### config.mk
export PLATFORM = ihp-sg13g2
export DESIGN_NAME = operand_select_unit
export DESIGN_NICKNAME = d
export VERILOG_FILES = /design/src/rtl/operand_select_unit_pkg.sv /design/src/rtl/operand_select_unit_match_chain.sv /design/src/rtl/operand_select_unit.sv
export SDC_FILE = /design/constraint.sdc
export NUM_CORES = 1
export LEC_CHECK = 0
export ABC_AREA = 1
export CORE_MARGIN = 17
export CORE_UTILIZATION = 30
export DETAILED_ROUTE_END_ITERATION = 10
export DONT_BUFFER_PORTS = 1
export PLACE_DENSITY = 0.42
export SKIP_CTS_REPAIR_TIMING = 1
export SLEW_MARGIN = 30
export SYNTH_ARGS = -nofsm -noshare
export SYNTH_HDL_FRONTEND = slang
export SYNTH_SLANG_ARGS = --single-unit
### constraint.sdc
create_clock -name Clk -period 4.3 [get_ports Clk]
set_clock_uncertainty 0.05 [all_clocks]
set_input_delay 0.86 -clock Clk [delete_from_list [all_inputs] [get_ports Clk]]
set_output_delay 0.86 -clock Clk [all_outputs]
set_load 0.005 [all_outputs]
### src/rtl/operand_select_unit_pkg.sv
// operand_select_unit_pkg: shared select codes, scoreboard slot type and match helper
package operand_select_unit_pkg;
  localparam int REG_ADDR_W = 5;
  localparam logic [2:0] SEL_RF     = 3'b000;
  localparam logic [2:0] SEL_EXMEM  = 3'b001;
  localparam logic [2:0] SEL_MEMWB  = 3'b010;
  localparam logic [2:0] SEL_WBHOLD = 3'b011;
  localparam logic [2:0] SEL_IMM    = 3'b100;
  typedef struct packed {
    logic                  valid;
    logic [REG_ADDR_W-1:0] dest;
    logic                  reg_write;
    logic                  mem_read;
  } slot_t;
  // r0 is hard-wired zero, so a write to it never produces a forwardable value
  function automatic logic slot_match(input slot_t s, input logic [REG_ADDR_W-1:0] r);
    return s.valid && s.reg_write && (s.dest == r) && (r != '0);
  endfunction
endpackage

### src/rtl/operand_select_unit_match_chain.sv
// operand_match_chain: youngest-first forwarding priority for one ALU operand
module operand_match_chain
  import operand_select_unit_pkg::*;
(
  input  slot_t                 ex_i,
  input  slot_t                 mem_i,
  input  slot_t                 wb_i,
  input  logic [REG_ADDR_W-1:0] reg_i,
  input  logic                  use_imm_i,
  output logic [2:0]            sel_o
);
  assign sel_o = use_imm_i             ? SEL_IMM    :
                 slot_match(ex_i, reg_i)  ? SEL_EXMEM  :
                 slot_match(mem_i, reg_i) ? SEL_MEMWB  :
                 slot_match(wb_i, reg_i)  ? SEL_WBHOLD : SEL_RF;
endmodule

### src/rtl/operand_select_unit.sv
// operand_select_unit: EX operand mux selects, load-use stall and saturating stall counter
module operand_select_unit
  import operand_select_unit_pkg::*;
#(
  parameter int STALL_CNT_W = 16
) (
  input  logic                   Clk,
  input  logic                   Reset,
  input  logic                   id_valid,
  input  logic [REG_ADDR_W-1:0]  id_rs,
  input  logic [REG_ADDR_W-1:0]  id_rt,
  input  logic                   id_use_imm,
  input  logic [REG_ADDR_W-1:0]  id_dest,
  input  logic                   id_reg_write,
  input  logic                   id_mem_read,
  input  logic                   flush,
  output logic [2:0]             sel_a,
  output logic [2:0]             sel_b,
  output logic                   stall,
  output logic [STALL_CNT_W-1:0] stall_count
);
  slot_t                  ex_q, mem_q, wb_q, ex_d;
  logic [2:0]             sel_a_q, sel_b_q, sel_a_d, sel_b_d, a_sel, b_sel;
  logic [STALL_CNT_W-1:0] stall_count_q, stall_count_d;
  logic                   issue;

  operand_match_chain u_chain_a (
    .ex_i(ex_q), .mem_i(mem_q), .wb_i(wb_q), .reg_i(id_rs), .use_imm_i(1'b0), .sel_o(a_sel)
  );
  operand_match_chain u_chain_b (
    .ex_i(ex_q), .mem_i(mem_q), .wb_i(wb_q), .reg_i(id_rt), .use_imm_i(id_use_imm), .sel_o(b_sel)
  );

  // A load in EX has no data until MEM, so a dependent ID instruction waits one cycle
  assign stall = id_valid && ex_q.valid && ex_q.mem_read && ex_q.reg_write && (ex_q.dest != '0) &&
                 ((ex_q.dest == id_rs) || (!id_use_imm && (ex_q.dest == id_rt)));
  assign issue = id_valid && !stall && !flush;

  always_comb begin
    ex_d = '0;
    if (issue) begin
      ex_d.valid     = 1'b1;
      ex_d.dest      = id_dest;
      ex_d.reg_write = id_reg_write;
      ex_d.mem_read  = id_mem_read;
    end
    sel_a_d       = issue ? a_sel : SEL_RF;
    sel_b_d       = issue ? b_sel : SEL_RF;
    stall_count_d = (stall && !(&stall_count_q)) ? stall_count_q + STALL_CNT_W'(1) : stall_count_q;
  end

  always_ff @(posedge Clk or negedge Reset) begin
    if (!Reset) begin
      ex_q          <= '0;
      mem_q         <= '0;
      wb_q          <= '0;
      sel_a_q       <= SEL_RF;
      sel_b_q       <= SEL_RF;
      stall_count_q <= '0;
    end else begin
      ex_q          <= ex_d;
      mem_q         <= ex_q;
      wb_q          <= mem_q;
      sel_a_q       <= sel_a_d;
      sel_b_q       <= sel_b_d;
      stall_count_q <= stall_count_d;
    end
  end

  assign sel_a       = sel_a_q;
  assign sel_b       = sel_b_q;
  assign stall_count = stall_count_q;
endmodule

# [Word-level counts from Yosys, hierarchy flattened]
# Cells that the tools add are included.
[op_classes] n_addsub=1 eq_ne=6 n_mux=10 reduce_logical=33
[ops] operator="5-bit == test" count=6
[ops] operator="1-bit logical AND" count=24
[ops] operator="3-bit 2-to-1 mux" count=7
[ops] operator="16-bit by 1-bit adder with 16-bit output (second input constant)" count=1
[ops] operator="16-bit AND reduction" count=1
[ops] operator="5-bit nonzero test" count=3
[ops] operator="8-bit 2-to-1 mux" count=1
[ops] operator="1-bit logical NOT" count=4
[ops] operator="2-bit 2-to-1 mux" count=2
[ops] operator="1-bit logical OR" count=1
[word_totals] reg_bits=44 in_bits=22 wordCells=63

# [Depth between registers and ports, before layout]
# Gate-level depths: netlist (run 1).
[logic_depth] word_depth=9 ltp_mapped=11

# [Hierarchy]
# Synthesis (run 1) repeated with hierarchy kept, for this count alone.
[hier_totals] hier_cells=343 area_unflattened_um2=4764.5
[modules_own_cells] mod="operand_select_unit" instances=1 cells_per_inst=187 area_per_inst_um2=3472.7
[modules_own_cells] mod="operand_match_chain" instances=2 cells_per_inst=78 area_per_inst_um2=645.9

# [Worst setup path before layout (run 1)]
# OpenSTA, ideal clock, no wires.
[synth_path] path_type="input -> output" from="in id_rt[4]" to="out stall" arrival_time_ns=1.632 required_ns=3.390 setup_slack_ns=1.758 stages=6 path_buffers=1 cell_sequence="xnor2_1 -> nand3_1 -> nor3_1 -> nand2_1 -> a21oi_1 -> buf_1"
[synth_via] elab_chain_cells=4
[synth_lines] item="start, declared" line="operand_select_unit.sv:11" rtl="input logic [REG_ADDR_W-1:0] id_rt,"
[synth_lines] item="5-bit == test" line="operand_select_unit.sv:36" rtl="((ex_q.dest == id_rs) || (!id_use_imm && (ex_q.dest == id_rt)));"
[synth_lines] item="1-bit logical AND" line="operand_select_unit.sv:36"
[synth_lines] item="1-bit logical OR" line="operand_select_unit.sv:36"
[synth_lines] item="1-bit logical AND" line="operand_select_unit.sv:35" rtl="assign stall = id_valid && ex_q.valid && ex_q.mem_read && ex_q.reg_write && (ex_q.dest != '0) &&"
[synth_lines] item="end, declared" line="operand_select_unit.sv:19" rtl="output logic stall,"
# No other way between the ends.

# [Final worst setup path (run 1)]
# Ends and elaborated chain as after synthesis.

==> results.txt, run 1 <==
----------------------------------------------------
[Run status]
  Outcome ... completed

[Placement]
  Placer's final routability congestion estimate ... 0.485
  Dpl hpwl ... 5460 um
  Buffers added on ports ... 0

[Synthesis]
  Top post-synthesis cells by area ... sg13g2_dfrbpq_1, sg13g2_nand2_1, sg13g2_xnor2_1, sg13g2_xor2_1, sg13g2_nand3_1
  Cell with the most instances after synthesis ... sg13g2_dfrbpq_1
  Synth cell count leaders ... sg13g2_dfrbpq_1, sg13g2_nand2_1, sg13g2_inv_1
  Number of distinct library cells after synthesis ... 23
  Most common flop cell mapped by yosys ... sg13g2_dfrbpq_1
  Synth Instances ... 235
  Synth warnings ... 1
  Syn Nets ... ~260
  Part of the Yosys area used for sequential elements ... 53.9%
  Post-Syn Area ... ~4000 um^2
  Syn Area/Cell ... 16.6 um^2
  Top cell type by total area after synthesis ... sg13g2_dfrbpq_1
  Top cell type's share of synthesized area ... 53.9%
  Number of flip-flops and latches in the synthesized netlist ... 43

[Timing]
  Transition time of the tightest slew-check pin ... approximately 0.33 ns
  Post-route setup TNS ... 0 ns
  Max_slew headroom ... 86.9%
  Final Setup Violations ... 0
  Final slew viol count ... 0
  Top achievable clock speed ... 0.371 GHz
  Number of failing hold endpoints at the final stage ... 0
  Post-layout minimum cycle time ... 2.69 ns
  Unrepaired setup endpoints after global routing ... false
  Pins over their fanout limit ... 0
  Post-route clock period utilization ... 62.6%

[Clock network]
  Clock sinks ... 43
  Reg clk slew, reported paths ... 0.05 ns
  Worst-Skew Late Latency ... 0.23 ns
  Maximum level of the CTS H-tree ... 3
  Number of buffers created by CTS ... 9
  Cell at the root of the clock tree ... sg13g2_buf_4
  TritonCTS clock tree ... done
  Bufs on Longest Clock Path ... 2

[Power]
  Switching power total ... 108 uW
  Clock power frac ... 23.5%
  Register share of total power ... 73.8%
  Part of the power in combinational logic ... 2.7%
  Internal power summed over all cells ... 637 uW
  Proportion of total power due to net switching ... 14.5%
  Peak supply drop ... 1.17 mV
  Leakage power ... 0.536 uW
  Pwr Density ... 183 nW/um^2
  Total power consumption of the routed design ... 746 uW

[Floorplanning]
  Number of ports placed on the die boundary ... 45
  Placeable core region ... 12,500 um^2
  Width of the die ... approximately 150 um
  Cell Rows ... 29
  Die outline area ... 22,000 um^2
  Well-tap cell count ... 0
  Chip height ... 148 um
  Initial standard-cell utilization of the core ... 31.4%

[GRT]
  Total global routing overflow ... 0
  Maximum number of pins on one net before global-route repair ... 44
  Global-route wire length before repair ... around 11,000 um
  Total track usage ... under 10%
  Vias in the first global route ... 1,548
  Number of antenna violations at the first check in global routing ... 0

[Worst setup path]
  Max incr delay on CP ... 0.26 ns
  Kind of start point of the critical path ... input port
  R2r worst-path depth ... 12
  Crit. End Element ... output port
  Ordered cell list for the critical path ... xnor2_1 > nand3_1 > nor3_1 > nand2_1 > a21oi_1 > buf_1
  Critical-path maximum fanout ... 7
  Crit Path Class ... input port to output port
  Endpoint arrival time on the critical path ... 1.78 ns
  WP data required ... 3.39 ns
  Highest-delay cell along the critical path ... sg13g2_a21oi_1

[Drt]
  Iteration-0 DRC count of the detailed router ... 70
  Total DRC errors in the routed layout ... 0
  Via-per-instance ratio ... 6.00
  Metal4 routed WL ... roughly 28 um
  Aggregate routed wire length ... 7260 um
  Wire length per cell ... 28.9 um
  Antenna Violating Nets Remaining ... 0
  Router iterations before antenna repair ... 4
  Metal3 routed wirelength ... 3120 um
  Metal2 Routed Length ... 4110 um
  Total vias in the final route ... 1,505

[Cells and area]
  Fillcell total ... 820
  Number of nets at the end of the flow ... 270
  Area taken by multi-input logic gates ... 1600 um^2
  Inserted Diodes ... 0
  Growth of design area from synthesis to finish ... 3.94%
  Final Core Density ... 32.6%
  Sequential cell area ... 2110 um^2
  Fraction of layout cells with a size suffix above 1 ... a little under a tenth

[Hold path]
  Instance count along the most critical hold path ... 0
  Hold Crit Class ... flip-flop to flip-flop

[Flow run]
  Number of maximum-capacitance violations ... 0

----------------------------------------------------
-- sequential cells by signal, summed over array words and instances, names as in the netlist --
| name | flops |
|---|---|
| ex_q | 8 |
| mem_q | 7 |
| sel_a | 2 |
| sel_b | 3 |
| stall_count | 16 |
| wb_q | 7 |
-- cell usage in the layout, fill, tap and decap left out, types with 4 or more instances in the layout --
cell / instances
sg13g2_xor2_1: 13
sg13g2_nand3_1: 19
sg13g2_nand2_1: 29
sg13g2_inv_1: 32
sg13g2_nand4_1: 8
sg13g2_nor3_1: 9
sg13g2_buf_4: 9
sg13g2_a22oi_1: 4
sg13g2_dfrbpq_1: 43
sg13g2_nand2b_1: 4
sg13g2_nor4_1: 4
sg13g2_xnor2_1: 14
sg13g2_buf_1: 6
sg13g2_nand2_2: 12
sg13g2_nor2_1: 10
sg13g2_o21ai_1: 5
sg13g2_nor2b_1: 15
sg13g2_a21oi_1: 7
-- per-layer routing --
metal / up-vias / GRT usage [%] / share of wire, %
Metal5: - / 0 / 0
Metal3: 7 / 7.57 / 43
Metal2: 673 / 11.9 / 57
Metal1: 825 / - / -
Metal4: 0 / 0 / 0.39
-- final timing paths --
kind                                            start                           to  slack [ns]
max                                          id_rt[4]                        stall        1.61
min                                mem_q[4]$_DFF_PN0_            wb_q[4]$_DFF_PN0_        0.15
max reg2reg                stall_count[0]$_DFFE_PN0P_  stall_count[10]$_DFFE_PN0P_        1.68
min reg2reg                        mem_q[4]$_DFF_PN0_            wb_q[4]$_DFF_PN0_        0.15
max in group asynchronous                       Reset           mem_q[4]$_DFF_PN0_        3.48
min in group asynchronous                       Reset   stall_count[9]$_DFFE_PN0P_        0.67
-- final cells by class --
type,count,area share [%]
Sequential cell,43,51.8
Multi-Input combinational cell,160,39.4
Inverter,27,3.61
Clock buffer,9,3.21
Timing Repair Buffer,6,1.07
Clock inverter,5,0.669
Tie cell,1,0.178
-- critical path, delay by kind of cell --
kind            cells  cell delay [ns]
simple gates        3             0.39
compound gates      1             0.26
buf+inv             1             0.20
xor+xnor            1             0.07
-- kinds of logic (layout without fill, tap and decap cells) --
logic type | Yosys count | in the layout | synth area share [%]
compound gates | 16 | 16 | 3.89
xor+xnor | 27 | 27 | 10.0
buf+inv | 31 | 47 | 4.96
flops | 43 | 43 | 53.9
other cells | 1 | 1 | 0.186
simple gates | 117 | 117 | 27.1
-- per-stage QoR --
step / setup slack, ns / cells / cell area (um^2) / hold slack [ns]
after floorplan: 1.76 / 235 / 3910 / 0.143
after global placement: 1.63 / 237 / 3910 / 0.147
after detailed placement: 1.61 / 237 / 3910 / 0.147
after CTS: 1.59 / 251 / 4070 / 0.153
after global routing: 1.33 / 251 / 4070 / 0.155
final: 1.61 / 251 / 4070 / 0.149
-- power by group through the flow --
stage | clock (uW) | combinational, uW | sequential, uW
after detailed placement | 0 | 19.9 | 557
after global routing | 198 | 22.7 | 550
after global placement | 0 | 19.9 | 557
final | 175 | 20.2 | 550
after floorplan | 0 | 16.9 | 556
after CTS | 184 | 20.2 | 550
No activity file was read; power rests on OpenSTA's default activity.
==> run 2, diff against run 1 <==
Settings changed: PLACE_DENSITY 0.42 to 0.43.
Clock period 4.3 ns to 2.4 ns, I/O delays scaled along.
==> results.txt, run 2 (synthesis gave the netlist of run 1 again) <==
----------------------------------------------------
[Run status]
  Outcome ... completed

[Floorplanning]
  Number of ports placed on the die boundary ... 45
  Width of the die ... 148 um
  Cell Rows ... 29
  Chip height ... between 100 and 150 um
  Die outline area ... 22,000 um^2
  Well-tap cell count ... 0
  Initial standard-cell utilization of the core ... 31.4%
  Placeable core region ... 12,500 um^2

[Worst setup path]
  Endpoint arrival time on the critical path ... 2.14 ns
  Critical-path maximum fanout ... 8
  Ordered cell list for the critical path ... nand2_2 > nor3_2 > nand4_1 > nor3_2 > nand3_1 > nor3_2 > nand3_1 > nand2_2 > buf_1 > nand2_1 > nand2_1
  Crit Path Class ... flip-flop to flip-flop
  Kind of start point of the critical path ... flip-flop
  Highest-delay cell along the critical path ... sg13g2_dfrbpq_1
  WP data required ... 2.47 ns
  Max incr delay on CP ... 0.26 ns
  Top cell by count, worst path ... sg13g2_nor3_2
  Crit. End Element ... flip-flop

[Cells and area]
  Inserted Diodes ... 0
  Highest-count cells in the layout ignoring fill and taps ... sg13g2_dfrbpq_1, sg13g2_inv_1, sg13g2_nand2_1
  Number of flip-flops in the largest register ... 16
  Growth of design area from synthesis to finish ... 4.13%
  Leading cell type in the layout, fill and taps excluded ... sg13g2_dfrbpq_1
  Number of nets at the end of the flow ... between 200 and 300
  Fillcell total ... 832
  Fraction of layout cells with a size suffix above 1 ... a little under a tenth

[Timing]
  Final Setup Violations ... 0
  Worst-case setup margin in the final layout ... ~0.33 ns
  Post-route clock period utilization ... 86.2%
  Final slew viol count ... 0
  Unrepaired setup endpoints after global routing ... false
  Post-route setup TNS ... 0 ns
  Max_slew headroom ... 86.9%
  Number of failing hold endpoints at the final stage ... 0
  Pins over their fanout limit ... 0
  Transition time of the tightest slew-check pin ... 0.330 ns
  Top achievable clock speed ... roughly 0.48 GHz
  Post-layout minimum cycle time ... 2.07 ns

[Drt]
  Metal4 routed WL ... 70 um
  Metal3 routed wirelength ... 3130 um
  Wire length per cell ... 28.4 um
  Aggregate routed wire length ... 7150 um
  Total vias in the final route ... 1,486
  Metal2 Routed Length ... just under 4000 um
  Router iterations before antenna repair ... 4
  Antenna Violating Nets Remaining ... 0
  Via-per-instance ratio ... approximately 6
  Total DRC errors in the routed layout ... 0
  Iteration-0 DRC count of the detailed router ... 66

[Power]
  Pwr Density ... 327 nW/um^2
  Peak supply drop ... 6.13 mV
  Leakage power ... between 0.5 and 0.6 uW

[GRT]
  Vias in the first global route ... 1,591
  Number of antenna violations at the first check in global routing ... 0
  Global-route wire length before repair ... 11,400 um
  Total global routing overflow ... 0
  Maximum number of pins on one net before global-route repair ... 44
  Total track usage ... 4.89%

[Clock network]
  Worst-Skew Late Latency ... around 0.23 ns
  Maximum level of the CTS H-tree ... 3
  Clock sinks ... 43
  Cell at the root of the clock tree ... sg13g2_buf_4
  Reg clk slew, reported paths ... ~0.05 ns
  TritonCTS clock tree ... done
  Number of buffers created by CTS ... 9
  Bufs on Longest Clock Path ... 2

[Placement]
  Worst setup timing slack at the placement stage ... 0.312 ns
  Dpl hpwl ... 5520 um
  Placer's final routability congestion estimate ... just under 0.5
  Buffers added on ports ... 0

[Flow run]
  Number of maximum-capacitance violations ... 0

[Hold path]
  Hold Crit Class ... flip-flop to flip-flop

----------------------------------------------------
-- run 2: cell types whose count changed in the layout (fill, tap and decap cells not counted), sizes merged --
cell	change
buf	+1
-- run 2: critical path: cells and delay by family, from the launching register on --
| kind | cells | cell delay (ns) |
|---|---|---|
| buffers and inverters | 1 | 0.22 |
| DFF | 1 | 0.26 |
| and+or+nand+nor | 10 | 1.43 |
-- run 2: cell type report --
type	instances	area [um^2]	area share (%)
Sequential cell	43	2110	51.7
Multi-Input combinational cell	160	1600	39.4
Inverter	27	147	3.61
Clock buffer	9	131	3.21
Timing Repair Buffer	7	50.8	1.25
Clock inverter	5	27.2	0.668
Tie cell	1	7.26	0.178
-- run 2: worst paths after layout --
| path | startpoint | end | slack [ns] | depth (start not counted) |
|---|---|---|---|---|
| max | stall_count[0]$_DFFE_PN0P_ | stall_count[10]$_DFFE_PN0P_ | 0.33 | 11 |
| min | mem_q[4]$_DFF_PN0_ | wb_q[4]$_DFF_PN0_ | 0.16 | 0 |
| max reg2reg | stall_count[0]$_DFFE_PN0P_ | stall_count[10]$_DFFE_PN0P_ | 0.33 | 11 |
| min reg2reg | mem_q[4]$_DFF_PN0_ | wb_q[4]$_DFF_PN0_ | 0.16 | 0 |
| max in group asynchronous | Reset | sel_b[1]$_DFF_PN0_ | 1.96 | 0 |
| min in group asynchronous | Reset | stall_count[11]$_DFFE_PN0P_ | 0.29 | 0 |
-- run 2: power breakdown --
part / switching [uW] / internal, uW
Sequential: 7.08 / 978
Clock: 168 / 144
Combinational: 16.3 / 19.5
-- run 2: layer usage --
layer | vias to the layer above | track usage, % | part of all wire [%]
Metal3 | 10 | 7.82 | 44
Metal2 | 649 | 12.2 | 55
Metal5 | - | 0 | 0
Metal1 | 827 | - | -
Metal4 | 0 | 0 | 0.98
-- run 2: through the flow --
step / cell area [um^2] / cells / hold WS, ns / total power (uW) / utilization, %
final: 4070 / 252 / 0.160 / 1330 / 32.7
after CTS: 4070 / 252 / 0.160 / 1350 / 32.7
after floorplan: 3910 / 235 / 0.143 / 1030 / -
after global routing: 4070 / 252 / 0.168 / 1390 / 32.7
after global placement: 3920 / 238 / 0.145 / 1030 / 31.4
after detailed placement: 3920 / 238 / 0.148 / 1030 / 31.4
